### src/rtl/arb_pkg.sv
// Shared types for the N-port line arbiter: FSM states and latched operation kind.
package arb_pkg;

    typedef enum logic [1:0] {
        IDLE = 2'd0,
        BUSY = 2'd1,
        DONE = 2'd2
    } state_e;

    typedef enum logic {
        OP_READ  = 1'b0,
        OP_WRITE = 1'b1
    } op_e;

endpackage : arb_pkg

### src/rtl/rr_picker.sv
// Round-robin grant picker: first requesting port after last_grant, wrapping modulo N_PORTS.
module rr_picker #(
    parameter int unsigned N_PORTS = 2,
    parameter int unsigned W_IDX   = $clog2(N_PORTS)
) (
    input  logic [N_PORTS-1:0] i_req,
    input  logic [W_IDX-1:0]   i_last_grant,
    output logic               o_valid_c,
    output logic [W_IDX-1:0]   o_grant_c
);

    logic [W_IDX-1:0] w_cand;

    // Walk candidates last+1 .. last+N_PORTS; the modulo keeps indices below N_PORTS.
    always_comb begin
        o_valid_c = 1'b0;
        o_grant_c = '0;
        w_cand    = '0;
        for (int unsigned off = 1; off <= N_PORTS; off++) begin
            w_cand = W_IDX'((32'(i_last_grant) + off) % N_PORTS);
            if (!o_valid_c && i_req[w_cand]) begin
                o_valid_c = 1'b1;
                o_grant_c = w_cand;
            end
        end
    end

endmodule : rr_picker

### src/rtl/mem_arbiter_n.sv
// N-port line-memory arbiter: one downstream transaction at a time, round-robin grant.
module mem_arbiter_n
    import arb_pkg::*;
#(
    parameter int unsigned N_PORTS = 2,
    parameter int unsigned S_LINE  = 256,
    parameter int unsigned S_ADDR  = 32
) (
    input  logic                        clk,
    input  logic                        rst,
    input  logic [N_PORTS-1:0]          up_read,
    input  logic [N_PORTS-1:0]          up_write,
    input  logic [N_PORTS*S_ADDR-1:0]   up_address,
    input  logic [N_PORTS*S_LINE-1:0]   up_wdata,
    output logic [S_LINE-1:0]           up_rdata,
    output logic [N_PORTS-1:0]          up_resp,
    output logic                        dn_read,
    output logic                        dn_write,
    output logic [S_ADDR-1:0]           dn_address,
    output logic [S_LINE-1:0]           dn_wdata,
    input  logic                        dn_resp,
    input  logic [S_LINE-1:0]           dn_rdata
);

    localparam int unsigned W_IDX = $clog2(N_PORTS);

    state_e               r_state;
    state_e               w_state_next;
    logic                 w_start;
    logic                 w_finish;

    logic [W_IDX-1:0]     r_last_grant;
    logic [W_IDX-1:0]     r_grant;
    op_e                  r_op;
    logic [S_ADDR-1:0]    r_dn_address;
    logic [S_LINE-1:0]    r_dn_wdata;
    logic [S_LINE-1:0]    r_up_rdata;
    logic [N_PORTS-1:0]   r_up_resp;
    logic                 r_dn_read;
    logic                 r_dn_write;

    logic [N_PORTS-1:0]   w_req;
    logic                 w_pick_valid;
    logic [W_IDX-1:0]     w_pick_grant;
    op_e                  w_pick_op;
    logic [S_ADDR-1:0]    w_pick_address;
    logic [S_LINE-1:0]    w_pick_wdata;

    assign w_req = up_read | up_write;

    rr_picker #(
        .N_PORTS (N_PORTS),
        .W_IDX   (W_IDX)
    ) u_rr_picker (
        .i_req        (w_req),
        .i_last_grant (r_last_grant),
        .o_valid_c    (w_pick_valid),
        .o_grant_c    (w_pick_grant)
    );

    // Select the winning port's payload; write wins when a port asserts both read and write.
    always_comb begin
        w_pick_op      = up_write[w_pick_grant] ? OP_WRITE : OP_READ;
        w_pick_address = up_address[32'(w_pick_grant) * S_ADDR +: S_ADDR];
        w_pick_wdata   = up_wdata[32'(w_pick_grant) * S_LINE +: S_LINE];
    end

    // FSM state register.
    always_ff @(posedge clk or posedge rst) begin
        if (rst) begin
            r_state <= IDLE;
        end else begin
            r_state <= w_state_next;
        end
    end

    // FSM next state plus one-cycle start/finish strobes for the datapath.
    always_comb begin
        w_state_next = r_state;
        w_start      = 1'b0;
        w_finish     = 1'b0;
        unique case (r_state)
            IDLE: begin
                if (w_pick_valid) begin
                    w_state_next = BUSY;
                    w_start      = 1'b1;
                end
            end
            BUSY: begin
                if (dn_resp) begin
                    w_state_next = DONE;
                    w_finish     = 1'b1;
                end
            end
            DONE: begin
                w_state_next = IDLE;
            end
            default: begin
                w_state_next = IDLE;
            end
        endcase
    end

    // Transaction datapath: latch the granted request, drive downstream from latches, capture read data.
    always_ff @(posedge clk or posedge rst) begin
        if (rst) begin
            r_grant      <= '0;
            r_op         <= OP_READ;
            r_dn_address <= '0;
            r_dn_wdata   <= '0;
            r_up_rdata   <= '0;
            r_up_resp    <= '0;
            r_dn_read    <= 1'b0;
            r_dn_write   <= 1'b0;
        end else begin
            r_up_resp <= '0;
            if (w_start) begin
                r_grant      <= w_pick_grant;
                r_op         <= w_pick_op;
                r_dn_address <= w_pick_address;
                r_dn_wdata   <= w_pick_wdata;
                r_dn_read    <= (w_pick_op == OP_READ);
                r_dn_write   <= (w_pick_op == OP_WRITE);
            end
            if (w_finish) begin
                r_dn_read  <= 1'b0;
                r_dn_write <= 1'b0;
                if (r_op == OP_READ) begin
                    r_up_rdata <= dn_rdata;
                end
                r_up_resp[r_grant] <= 1'b1;
            end
        end
    end

    // Round-robin pointer advances only once a transaction has fully completed.
    always_ff @(posedge clk or posedge rst) begin
        if (rst) begin
            r_last_grant <= W_IDX'(N_PORTS - 1);
        end else if (r_state == DONE) begin
            r_last_grant <= r_grant;
        end
    end

    assign up_rdata   = r_up_rdata;
    assign up_resp    = r_up_resp;
    assign dn_read    = r_dn_read;
    assign dn_write   = r_dn_write;
    assign dn_address = r_dn_address;
    assign dn_wdata   = r_dn_wdata;

endmodule : mem_arbiter_n

### config.mk
export PLATFORM = ihp-sg13g2
export DESIGN_NAME = mem_arbiter_n
export DESIGN_NICKNAME = d
export VERILOG_FILES = /design/src/rtl/arb_pkg.sv /design/src/rtl/rr_picker.sv /design/src/rtl/mem_arbiter_n.sv
export SDC_FILE = /design/constraint.sdc
export NUM_CORES = 1
export LEC_CHECK = 0
export ABC_CLOCK_PERIOD_IN_PS = 19200
export BUFFER_PORTS_ARGS = -buffer_cell sg13g2_buf_4
export CELL_PAD_IN_SITES_DETAIL_PLACEMENT = 1
export CELL_PAD_IN_SITES_GLOBAL_PLACEMENT = 1
export CORE_AREA = 18 18 456 459
export CTS_BUF_LIST = sg13g2_buf_16
export DETAILED_ROUTE_END_ITERATION = 8
export DIE_AREA = 0 0 474 477
export GPL_TIMING_DRIVEN = 0
export PLACE_DENSITY_LB_ADDON = 0.08
export SKIP_CTS_REPAIR_TIMING = 1
export SYNTH_ARGS = -nofsm -noshare
export SYNTH_HDL_FRONTEND = slang
export SYNTH_SLANG_ARGS = --single-unit
### constraint.sdc
create_clock -name clk -period 19.2 [get_ports clk]
set_input_delay 0.96 -clock clk [delete_from_list [all_inputs] [get_ports clk]]
set_output_delay 0.96 -clock clk [all_outputs]
set_load 0.01 [all_outputs]
After elaboration in Yosys (flattened, before gate mapping). Cells that the tools add are included. Widths: inputs -> output; s select.

Add/sub/neg operators: 2. Magnitude comparators: 5. Equal/unequal tests: 4. Shifts and indexed selects: 2. Mux-type cells: 25. Bitwise operators: 3. Reductions and logical operators: 7.

Operators with widths (count): $shiftx 512x10->256 (1); $shiftx 64x7->32 (1); $mux 1 (20); $lt 1x2->1 const B (4); $mux 2 (3); $pmux 2 s2 (1); $reduce_and 2->1 (2); $add 1x1->1 const B (2); $eq 2x1->1 const B (1); $eq 2x2->1 const B (1); $logic_and 1x1->1 (2); $logic_not 2->1 (1); $ne 2x1->1 const B (1); $ne 2x2->1 const B (1); $not 1->1 (2); $or 2x2->2 (1); $reduce_bool 2->1 (1); $demux 1 s1 (1); $ge 1x1->1 const B (1); $logic_not 1->1 (1).

Flip-flop bits (word level): 553. Input bits: 839. Output and inout bits: 548. Word-level logic and storage cells: 58.

Depth between registers and ports, before layout. Gate-level depths: netlist (run 1).

Depth after elaboration: 13. Gate-level depth with buffers: 7. Gate-level depth less buffers: 4.

Cells and area by module. Synthesis (run 1) repeated with hierarchy kept, for this count alone.

Cell total of the unflattened synthesis: 1512. Area, all modules: 44821.1 um^2.

By module, submodules not included: mem_arbiter_n (times used 1, cells an instance 1509, area each 44797.5 um^2, seq. area each 27090.8 um^2); rr_picker (times used 1, cells an instance 3, area each 23.6 um^2, seq. area each 0.0 um^2).

Least setup slack after synthesis (run 1). No wires, ideal clock.

Path type: input to register. Start: input up_write[0]. End: register r_dn_address[24], in the netlist dn_address[24]. Arrival time: 1624 ps. Required time: 19074 ps. Setup slack: 17450 ps. Cell stages on the path: 7. Path buffers: 4. Cells stage by stage: nor4_2 or3_1 buf_8 buf_8 buf_16 buf_8 a22oi_1.

Word-level cells in the longest chain between the ends: 9. Elaborated cells on any way between the ends: 14.

RTL lines: from (decl) (RTL line mem_arbiter_n.sv:12) `input logic [N_PORTS-1:0] up_write,`; $or 2x2->2 * (RTL line mem_arbiter_n.sv:49) `assign w_req = up_read | up_write;`; parallel branches: the longest is 8 deep, another holds $shiftx 64x7->32; to (signal assigned) (RTL line mem_arbiter_n.sv:120) `r_dn_address <= w_pick_address;`; to (decl) (RTL line mem_arbiter_n.sv:35) `logic [S_ADDR-1:0] r_dn_address;`.

Mark *: on every way between the ends. The select of a mux whose other input is x is not followed. A chain may end at the register's enable or synchronous reset.

Worst setup path in the final report (run 1).
Start: input up_write[0]. End: register r_dn_wdata[232], in the netlist dn_wdata[232].

Word-level cells in the longest chain between the ends: 9. Elaborated cells on any way between the ends: 14.

RTL lines: $or 2x2->2 * (RTL line mem_arbiter_n.sv:49); parallel branches: the longest is 8 deep, another holds $shiftx 512x10->256; to (signal assigned) (RTL line mem_arbiter_n.sv:121) `r_dn_wdata <= w_pick_wdata;`; to (decl) (RTL line mem_arbiter_n.sv:36) `logic [S_LINE-1:0] r_dn_wdata;`.

Marked as above.

==> out/results.ini, run 1 <==
[synth]
synthesis.area_um2 = 44800
synth.avg_cell_area_um2 = 20.8
netlist_instances = 2151
syn-num-nets = 2990
ys_seq_elements = 553
synth_cell_types = 22
synth-seq-area-share = 0.605
yosys_warnings = 1

[sta]
maxSlewHeadroom = 0.791
setup_viol = 0
tns_ns = 0
drv_fanout = 1
max_clock_freq_ghz = 0.379
grt_setup_unrepaired = no
worst_slew_pin_slew_ns = 0.524
clock_skew_ns = 0.0132
finalCritPeriodShare = 0.137
drv_slew = 0
hold_viol = 0
setup_ws_ns = 16.56
finalCriticalPeriod_ns = 2.64

[pwr]
seqPwrFrac = 0.436
power.leakage_uw = 7.96
ir_worst_vdd_mv = 2.33
power_per_cell_area_nw_per_um2 = 82.8
clock_power_share = 0.193
switchingPower_uw = 1620
swShare = 0.276
pwr-share-comb = 0.370
total_power_uw = 5890
p_int_uw = 4260

[place]
port_buffers = 1386
place.gp.congestion = 0.619
place_ws_ns = 16.04
dp_hpwl_um = 179000

[critical_path]
timing.critical_path.mode_cell = buf_1
critPathKind = in2reg
endpoint_kind = flop
critPathLaunchType = input port
reg2reg_slack_ns = 17.11
r2r_cells = 10
worstSetupEndpoint = dn_wdata[232]$_DFFE_PP0P_
worstPathCellList = buf_4 -> or2_1 -> a21oi_1 -> buf_8 -> buf_1 -> buf_8 -> buf_1 -> buf_4 -> buf_1 -> a21oi_1 -> a22oi_1
critical_path_buf_inv_count = 7
crit-reg2reg-launch = r_last_grant$_DFFE_PP1P_
max_stage_delay_ns = 0.34
critPathLaunch = up_write[0]
path_delay_family = buffers and inverters
cp.depth = 11
crit_fanout = 8
crit_arrival_ns = 2.86
cp.required_ns = 19.42
crit_slowest_cell = buf_1
r2r-end = dn_wdata[232]$_DFFE_PP0P_

[floorplan]
die_x_um = 474
initial_core_util = 0.233
rows = 116
ios = 1387
die-area_um2 = 226000
die_y_um = 477
coreArea_um2 = 192000
num_tap_cells = 0

[detailed_routing]
ant_nets = 0
vias_per_cell = 5.89
routed_wl_um = 206000
drtIter0Drc = 1197
drc_errors = 0
vias = 22900
dr.pass1.iters = 4
wl_per_cell_um = 53.0

[global_routing]
grt_pass1_wl_um = 269000
grt_max_degree = 17
grt_pass1_vias = 25700
track_usage = 0.114
antenna_found_initial = 0
grt-ovfl-total = 0

[cells_and_area]
nets = 4716
syn2layout_area_growth_pct = 58.9
fillCellCount = 12900
multi_input_area_um2 = 12800
ff_latch_area_um2 = 27100
drive_gt1_frac = 0.423

[clocking]
cts_max_level = 4
cts_made_buffers = 87
clock-root-buffer = buf_16
cts_tree = built
cts_max_path_buffers = 3
cts.sink_count = 553
clk_pin_slew_worst_paths_ns = 0.03
worstSkewPairLatency_ns = 0.36

[run_status]
violations = max-fanout violations
status = complete, but fails checks

[hold_path]
holdPathStages = 1
hold_class = reg2reg

[flow_run]
cap_violations = 0

==> power groups by stage <==
stage,sequential [uW],combinational (uW),clock (uW)
after CTS,2570,2210,1150
final,2570,2180,1140
after global placement,2670,2110,0
after detailed placement,2570,2220,0
after global routing,2620,2350,1190
after floorplan,2700,831,0
==> worst min-delay path by stage <==
stage,slack (ns),startpoint,end
detailed placement,0.25,r_grant$_DFFE_PP0P_,up_resp[0]$_DFF_PP0_
CTS,0.26,r_grant$_DFFE_PP0P_,up_resp[0]$_DFF_PP0_
finish,0.26,r_grant$_DFFE_PP0P_,up_resp[0]$_DFF_PP0_
global route,0.27,r_grant$_DFFE_PP0P_,up_resp[0]$_DFF_PP0_
global placement,0.24,r_grant$_DFFE_PP0P_,up_resp[0]$_DFF_PP0_
floorplan,0.23,r_grant$_DFFE_PP0P_,up_resp[0]$_DFF_PP0_
==> routing by layer <==
layer   vias to the layer above  GRT usage  routed length, um
Metal1                    11300          -                  -
Metal2                    11300      0.259             103000
Metal3                      315      0.199              99600
Metal4                        8    0.00223               2840
Metal5                        -          0                152
==> cells in the mapped netlist, drive strengths merged <==
cell,instances,area share
nor2b,1,0.00028
or2,1,0.00020
a21oi,290,0.059
mux2,257,0.10
o21ai,2,0.00041
buf,158,0.075
nand2,291,0.047
nand2b,4,0.00081
nor3,3,0.00061
nor4,1,0.00049
nand3,1,0.00020
a22oi,288,0.070
inv,293,0.036
nor2,5,0.00089
or3,1,0.00028
a21o,2,0.00057
dfrbpq,553,0.60
==> cells by family after synthesis <==
kind of cell / share of synthesized area
DFF: 0.605
buffers and inverters: 0.111
and+or+nand+nor: 0.0510
AOI/OAI and AO/OA: 0.129
muxes: 0.104
==> stage by stage <==
stage	cells	cell area, um2	utilization	hold slack (ns)
global route	3887	71200	0.371	0.272
finish	3888	71200	0.371	0.259
floorplan	2151	44800	-	0.232
global placement	3537	64900	0.338	0.244
detailed placement	3788	66700	0.348	0.251
CTS	3887	71200	0.371	0.261
==> registers in the layout, indices dropped and copies added (netlist names) <==
signal / count
r_grant: 1
dn_address: 32
dn_wdata: 256
r_last_grant: 1
up_rdata: 256
dn_write: 1
dn_read: 1
r_op: 1
r_state: 2
up_resp: 2
==> final cells by class <==
class / instances / share of cell area
clock buffers: 98 / 0.0624
flip-flops and latches: 553 / 0.380
repair buffers: 1637 / 0.308
clock inverters: 1 / 0.0000765
inverters: 293 / 0.0224
plain buffers: 158 / 0.0472
multi-input cells: 1147 / 0.179
diodes: 1 / 0.0000765
==> layout by cell type (no fill, tap or decap) <==
cell type	Yosys	routed
mux2_1	257	257
a22oi_1	288	288
nand2_2	1	1
nand2b_1	4	4
dfrbpq_1	553	553
nor4_2	1	1
a21oi_1	290	290
buf_2	24	24
nor3_1	3	3
buf_8	47	47
nor2b_2	1	1
nor2_1	4	4
o21ai_1	2	2
or2_1	1	1
nand2_1	290	290
inv_1	293	294
buf_4	62	1448
buf_1	0	251
or3_1	1	1
a21o_1	2	2
nand3_1	1	1
buf_16	25	123
nor2_2	1	1
antennanp	0	1
Power figures use the tool's default switching activity.
==> run 2, diff against run 1 <==
--- a/config.mk
+++ b/config.mk
@@ -5,14 +5,14 @@
 export SDC_FILE = /design/constraint.sdc
 export NUM_CORES = 1
 export LEC_CHECK = 0
-export ABC_CLOCK_PERIOD_IN_PS = 19200
+export ABC_CLOCK_PERIOD_IN_PS = 2220
 export BUFFER_PORTS_ARGS = -buffer_cell sg13g2_buf_4
 export CELL_PAD_IN_SITES_DETAIL_PLACEMENT = 1
 export CELL_PAD_IN_SITES_GLOBAL_PLACEMENT = 1
-export CORE_AREA = 18 18 456 459
+export CORE_AREA = 18 18 459 462
 export CTS_BUF_LIST = sg13g2_buf_16
 export DETAILED_ROUTE_END_ITERATION = 8
-export DIE_AREA = 0 0 474 477
+export DIE_AREA = 0 0 477 480
 export GPL_TIMING_DRIVEN = 0
 export PLACE_DENSITY_LB_ADDON = 0.08
 export SKIP_CTS_REPAIR_TIMING = 1
==> constraint.sdc (replaced) <==
create_clock -name clk -period 2.22 [get_ports clk]
set_input_delay 0.111 -clock clk [delete_from_list [all_inputs] [get_ports clk]]
set_output_delay 0.111 -clock clk [all_outputs]
set_load 0.01 [all_outputs]
==> run 2 against run 1 <==
  * The run ends with negative hold slack, max-fanout violations unresolved
  * Final cell count increased by 20%
  * Setup slack lost 16 ns
  * Sequential cell count unchanged
  * Via count up 17%
==> out/results.ini, run 2 (synthesis gave the netlist of run 1 again) <==
[sta]
clock_skew_ns = 0.0177  ; +0.00443 ns
finalHoldWorstSlack_ns = -0.0233  ; -0.282 ns
drv_slew = 0  ; unchanged
drv_fanout = 1  ; unchanged
maxSlewHeadroom = 0.798  ; +0.00681
max_clock_freq_ghz = 0.487
hold_viol = 30  ; +30
finalCriticalPeriod_ns = 2.05
tns_ns = 0  ; unchanged
finalCritPeriodShare = 0.924
worst_slew_pin_slew_ns = 0.507  ; -0.0171 ns
setup_viol = 0  ; unchanged

[global_routing]
track_usage = 0.112  ; -0.00136
antenna_found_initial = 8  ; +8
grt-ovfl-total = 0  ; unchanged
grt_max_degree = 17  ; unchanged
grt_pass1_wl_um = 269000  ; about the same
grt_pass1_vias = 25800  ; +0.43%

[pwr]
switchingPower_uw = 14800  ; +810%
ir_worst_vdd_mv = 14.8  ; +540%
seqPwrFrac = 0.416  ; -0.020
p_int_uw = 38900  ; +810%
swShare = 0.275  ; about the same
pwr-share-comb = 0.402  ; +0.032
clock_power_share = 0.183  ; -0.010
power_per_cell_area_nw_per_um2 = 640  ; +670%
power.leakage_uw = 7.52  ; -5.5%

[floorplan]
die-area_um2 = 229000  ; +1.3%
num_tap_cells = 0  ; unchanged
rows = 117  ; +0.86%
die_y_um = 480  ; +0.63%
ios = 1387  ; unchanged
initial_core_util = 0.230  ; -0.00351
coreArea_um2 = 195000  ; +1.5%
die_x_um = 477  ; +0.63%

[clocking]
cts.sink_count = 553  ; unchanged
cts_max_path_buffers = 3  ; unchanged
cts_max_level = 4  ; unchanged
cts_made_buffers = 87  ; unchanged
clock-root-buffer = buf_16
clk_pin_slew_worst_paths_ns = 0.03  ; about the same
cts_tree = built
worstSkewPairLatency_ns = 0.36  ; about the same

[critical_path]
critPathKind = reg2reg
endpoint_kind = flop
crit-reg2reg-launch = r_last_grant$_DFFE_PP1P_
critPathLaunchType = flop
crit_fanout = 8  ; unchanged
r2r_cells = 10  ; unchanged
reg2reg_slack_ns = 0.17  ; -16.94 ns
crit_arrival_ns = 2.28  ; -0.58 ns
r2r-end = dn_wdata[246]$_DFFE_PP0P_
cp.required_ns = 2.44  ; -16.98 ns

[cells_and_area]
drive_gt1_frac = 0.354  ; -0.0696
final_common_cell = buf_4
syn2layout_area_growth_pct = 87.3
fillCellCount = 12600  ; -2.1%
layout_common_cells = buf_4, dlygate4sd3_1, dfrbpq_1
nets = 5494  ; +16%

[detailed_routing]
vias = 26700  ; +17%
vias_per_cell = 5.72  ; -2.8%
dr.pass1.iters = 5  ; +1
routed_wl_um = 218000  ; +5.7%
wl_per_cell_um = 46.6  ; -12%
ant_nets = 0  ; unchanged
drc_errors = 0  ; unchanged
drtIter0Drc = 1319  ; +10%

[hold_path]
min_to = dn_address[10]$_DFFE_PP0P_
holdPathStages = 3  ; +2
min-delay-start = up_address[42]
hold_class = in2reg

[flow_run]
cap_violations = 0  ; unchanged

[run_status]
status = complete, but fails checks
violations = negative hold slack, max-fanout violations

[place]
place.gp.congestion = 0.647  ; +4.6%
port_buffers = 1386  ; unchanged
dp_hpwl_um = 178000  ; -0.68%

-- run 2: area by class of cell --
cell class	count	area (um2)	area share
Antenna cell	1	5.44	0.0000649
Buffer	158	3360	0.0400
Clock buffer	98	4450	0.0530
Clock inverter	1	5.44	0.0000649
Inverter	293	1610	0.0192
Multi-Input combinational cell	1147	12800	0.152
Sequential cell	553	27100	0.323
Timing Repair Buffer	2415	34700	0.413
-- run 2: critical path, stage by stage, from the launching register on --
cell and delay [ns]:
dfrbpq_1 0.19, inv_1 0.06, a21oi_1 0.11, buf_8 0.11, buf_1 0.32, buf_8 0.19, buf_2 0.22, buf_4 0.16
a21oi_1 0.08, a22oi_1 0.09, dlygate4sd3_1 0.39
-- run 2: per-layer routing --
layer | GRT usage | vias to the layer above | wire length, um
Metal5 | 0 | - | 119
Metal4 | 0.000547 | 10 | 4350
Metal3 | 0.195 | 516 | 101000
Metal2 | 0.260 | 13300 | 112000
Metal1 | - | 12800 | -
-- run 2: worst max-delay path by stage --
stage | start | end | slack (ns) | cells past startpoint
4_1_cts | r_state[1]$_DFFE_PP0P_ | dn_address[25]$_DFFE_PP0P_ | -0.25 | 9
3_5_place_dp | up_write[0] | dn_address[25]$_DFFE_PP0P_ | -0.41 | 11
6_report | r_last_grant$_DFFE_PP1P_ | dn_wdata[246]$_DFFE_PP0P_ | 0.17 | 10
2_1_floorplan | rst | dn_address[0]$_DFFE_PP0P_ | 0.69 | 1
5_1_grt | r_last_grant$_DFFE_PP1P_ | dn_wdata[246]$_DFFE_PP0P_ | -0.04 | 10
3_3_place_gp | rst | dn_wdata[183]$_DFFE_PP0P_ | -0.70 | 2
-- run 2: power groups by stage --
stage / clock [uW] / combinational [uW] / sequential, uW
global route: 10300 / 23000 / 22700
detailed placement: 0 / 19100 / 22300
finish: 9830 / 21600 / 22300
CTS: 9920 / 19100 / 22300
global placement: 0 / 18200 / 22300
floorplan: 0 / 7190 / 22800
-- run 2: stage by stage --
| step | instance area, um2 | util | setup WS, ns | power (uW) | std cells |
|---|---|---|---|---|---|
| after floorplan | 44800 | - | 0.690 | 30000 | 2151 |
| after global placement | 64900 | 0.333 | -0.700 | 40500 | 3537 |
| after detailed placement | 66800 | 0.343 | -0.414 | 41400 | 3788 |
| after CTS | 71200 | 0.365 | -0.255 | 51400 | 3887 |
| after global routing | 83900 | 0.431 | -0.0361 | 56000 | 4665 |
| final | 83900 | 0.431 | 0.168 | 53700 | 4666 |
==> run 3, diff against run 2 <==
--- a/config.mk
+++ b/config.mk
@@ -9,13 +9,14 @@
 export BUFFER_PORTS_ARGS = -buffer_cell sg13g2_buf_4
 export CELL_PAD_IN_SITES_DETAIL_PLACEMENT = 1
 export CELL_PAD_IN_SITES_GLOBAL_PLACEMENT = 1
-export CORE_AREA = 18 18 459 462
+export CORE_AREA = 18 18 460 463
 export CTS_BUF_LIST = sg13g2_buf_16
 export DETAILED_ROUTE_END_ITERATION = 8
-export DIE_AREA = 0 0 477 480
+export DIE_AREA = 0 0 478 481
 export GPL_TIMING_DRIVEN = 0
 export PLACE_DENSITY_LB_ADDON = 0.08
 export SKIP_CTS_REPAIR_TIMING = 1
 export SYNTH_ARGS = -nofsm -noshare
 export SYNTH_HDL_FRONTEND = slang
+export SYNTH_HIERARCHICAL = 1
 export SYNTH_SLANG_ARGS = --single-unit
==> run 3 against run 2 <==
  * The flow finishes with violations (max-fanout violations)
  * Via count is 22% lower
  * Core utilization fell by 2.3 points
  * Critical path depth decreased by 1
  * Synthesized cell count fell by 30%
  * Largest power group unchanged
==> out/results.ini, run 3 <==
[synth]
netlist.area_leader.share = 0.604  ; about the same
ys_seq_elements = 553  ; unchanged
yosys_warnings = 4  ; +3
ys_top_cells_by_count = mux2_1, dfrbpq_1, buf_8
synth_cell_types = 19  ; -14%
ys.flop_type = dfrbpq_1
synth.avg_cell_area_um2 = 29.6  ; +42%
synth_most_common_cell = mux2_1
synth_top_area_cell = dfrbpq_1
synthesis.area_um2 = 44800  ; about the same
synth-seq-area-share = 0.604  ; about the same
synth_area_leaders = dfrbpq_1, mux2_1, buf_16, buf_8, buf_2
netlist_instances = 1512  ; -30%
syn-num-nets = 2351  ; -21%

[floorplan]
die_y_um = 481  ; +0.21%
ios = 1387  ; unchanged
coreArea_um2 = 195000  ; +0.22%
num_tap_cells = 0  ; unchanged
rows = 117  ; unchanged
initial_core_util = 0.229  ; -0.000407
die_x_um = 478  ; +0.21%
die-area_um2 = 230000  ; +0.42%

[sta]
max_clock_freq_ghz = 0.488  ; +0.16%
finalHoldWorstSlack_ns = 0.0607  ; +0.0840 ns
drv_slew = 0  ; unchanged
hold_viol = 0  ; -100%
drv_fanout = 1  ; unchanged
clock_skew_ns = 0.00753  ; -0.0101 ns
finalCriticalPeriod_ns = 2.05  ; -0.00325 ns
worst_slew_pin_slew_ns = 0.531  ; +0.0239 ns
maxSlewHeadroom = 0.788  ; -0.00954
setup_viol = 0  ; unchanged
finalCritPeriodShare = 0.923  ; -0.00146

[run_status]
status = complete, but fails checks
violations = max-fanout violations

[cells_and_area]
nets = 4553  ; -17%
fin_area_um2 = 79600  ; -5.1%
postLayoutCoreUtil = 0.408  ; -0.0229
syn2layout_area_growth_pct = 77.7
final_common_cell = buf_4
num_antenna_cells = 0  ; -1
drive_gt1_frac = 0.425  ; +0.0706
layout_common_cells = buf_4, mux2_1, dfrbpq_1

[detailed_routing]
drc_errors = 0  ; unchanged
wl_per_cell_um = 52.1  ; +12%
wl_metal4_um = 1630  ; -62%
metal3WireLength_um = 87700  ; -13%
drtIter0Drc = 891  ; -32%
wl_metal2_um = 105000  ; -6.3%
dr.pass1.iters = 4  ; -1
routed_wl_um = 194000  ; -11%
vias = 20900  ; -22%
vias_per_cell = 5.62  ; -1.8%
ant_nets = 0  ; unchanged

[hold_path]
holdPathStages = 3  ; unchanged
min-delay-start = up_wdata[354]
hold_class = in2reg
min_to = dn_wdata[98]$_DFFE_PP0P_

[flow_run]
cap_violations = 0  ; unchanged

[critical_path]
r2r-end = dn_wdata[115]$_DFFE_PP0P_
cp.required_ns = 2.45  ; about the same
critPathLaunchType = flop
endpoint_kind = flop
crit_slowest_cell = dlygate4sd3_1
r2r_cells = 9  ; -1
worstPathCellList = inv_1 -> a21oi_1 -> buf_4 -> buf_2 -> buf_2 -> buf_1 -> mux2_1 -> dlygate4sd3_1 -> mux2_1
crit-reg2reg-launch = r_last_grant$_DFFE_PP1P_
reg2reg_slack_ns = 0.17  ; about the same
crit_fanout = 8  ; unchanged
crit_arrival_ns = 2.27  ; about the same
critPathKind = reg2reg
max_stage_delay_ns = 0.39  ; about the same

[clocking]
cts_max_path_buffers = 3  ; unchanged
cts.sink_count = 553  ; unchanged
cts_made_buffers = 87  ; unchanged
cts_tree = built
clock-root-buffer = buf_16
worstSkewPairLatency_ns = 0.35  ; about the same
cts_max_level = 4  ; unchanged
clk_pin_slew_worst_paths_ns = 0.02  ; about the same

[global_routing]
grt-ovfl-total = 0  ; unchanged
grt_max_degree = 17  ; unchanged
grt_pass1_vias = 21800  ; -16%
antenna_found_initial = 2  ; -6
track_usage = 0.103  ; -0.00975
grt_pass1_wl_um = 242000  ; -10%

[pwr]
power.leakage_uw = 7.91  ; +5.2%
power_per_cell_area_nw_per_um2 = 624  ; -2.6%
total_power_uw = 49700  ; -7.6%
ir_worst_vdd_mv = 12.0  ; -19%

[place]
dp_hpwl_um = 165000  ; -7.3%
port_buffers = 1386  ; unchanged
dpl_cell_area_um2 = 66300  ; -0.76%
place.gp.congestion = 0.615  ; -5.0%

-- run 3: cell types whose count changed after synthesis, moves of 3 or more --
| cell | previous run | this run |
|---|---|---|
| nor3_1 | 3 | 0 |
| nand2b_1 | 4 | 1 |
| buf_1 | 0 | 4 |
| buf_2 | 24 | 28 |
| mux2_1 | 257 | 836 |
| inv_1 | 293 | 6 |
| a21oi_1 | 290 | 2 |
| buf_4 | 62 | 7 |
| buf_8 | 47 | 33 |
| nand2_1 | 290 | 1 |
| a22oi_1 | 288 | 0 |
-- run 3: layout make-up --
class                      count  area, um2
inverter                       6       45.4
sequential                   553      27100
multi-input combinational    855      15400
clock inverter                 1       5.44
timing repair buffer        2113      30300
buffer                        98       2340
clock buffer                  98       4450
fill                       12200     116000
-- run 3: worst max-delay path by stage --
stage / slack, ns / startpoint / end / cells past startpoint
after global placement: -0.47 / rst / dn_address[11]$_DFFE_PP0P_ / 2
after CTS: 0.18 / r_state[0]$_DFFE_PP0P_ / up_rdata[30]$_DFFE_PP0P_ / 10
after detailed placement: 0.19 / r_state[0]$_DFFE_PP0P_ / up_rdata[34]$_DFFE_PP0P_ / 10
after global routing: -0.004 / r_last_grant$_DFFE_PP1P_ / dn_wdata[115]$_DFFE_PP0P_ / 9
final: 0.17 / r_last_grant$_DFFE_PP1P_ / dn_wdata[115]$_DFFE_PP0P_ / 9
after floorplan: 0.69 / rst / dn_address[0]$_DFFE_PP0P_ / 1
-- run 3: cell families after synthesis --
kind of cell / synth area share
multiplexers: 0.338
AO/OA/AOI/OAI: 0.00117
buffers and inverters: 0.0530
flip-flops: 0.604
AND/OR/NAND/NOR: 0.00300
-- run 3: worst max-delay path: cells and delay by family (launching register included) --
kind                   cells  cell delay, ns
AOI/OAI and AO/OA          1            0.08
buffers and inverters      6            1.33
DFF                        1            0.18
muxes                      2            0.34
-- run 3: metal layers --
metal	global-route usage	part of all wire	vias up
Metal5	0	0	-
Metal4	0.000399	0.0084	0
Metal3	0.172	0.45	200
Metal2	0.245	0.54	10400
Metal1	-	-	10400
-- run 3: metrics by stage --
stage	instances	setup TNS [ns]	worst slack, ns
6_report	3724	0	0.172
4_1_cts	3176	0	0.179
5_1_grt	3724	-0.00449	-0.00449
2_1_floorplan	1512	0	0.690
3_5_place_dp	3077	0	0.187
3_3_place_gp	2898	-100.60	-0.472
-- run 3: where the power goes --
group	internal, uW	switching, uW
sequential	20300	1880
combinational	10800	6970
clock	6410	3310
total	37500	12200
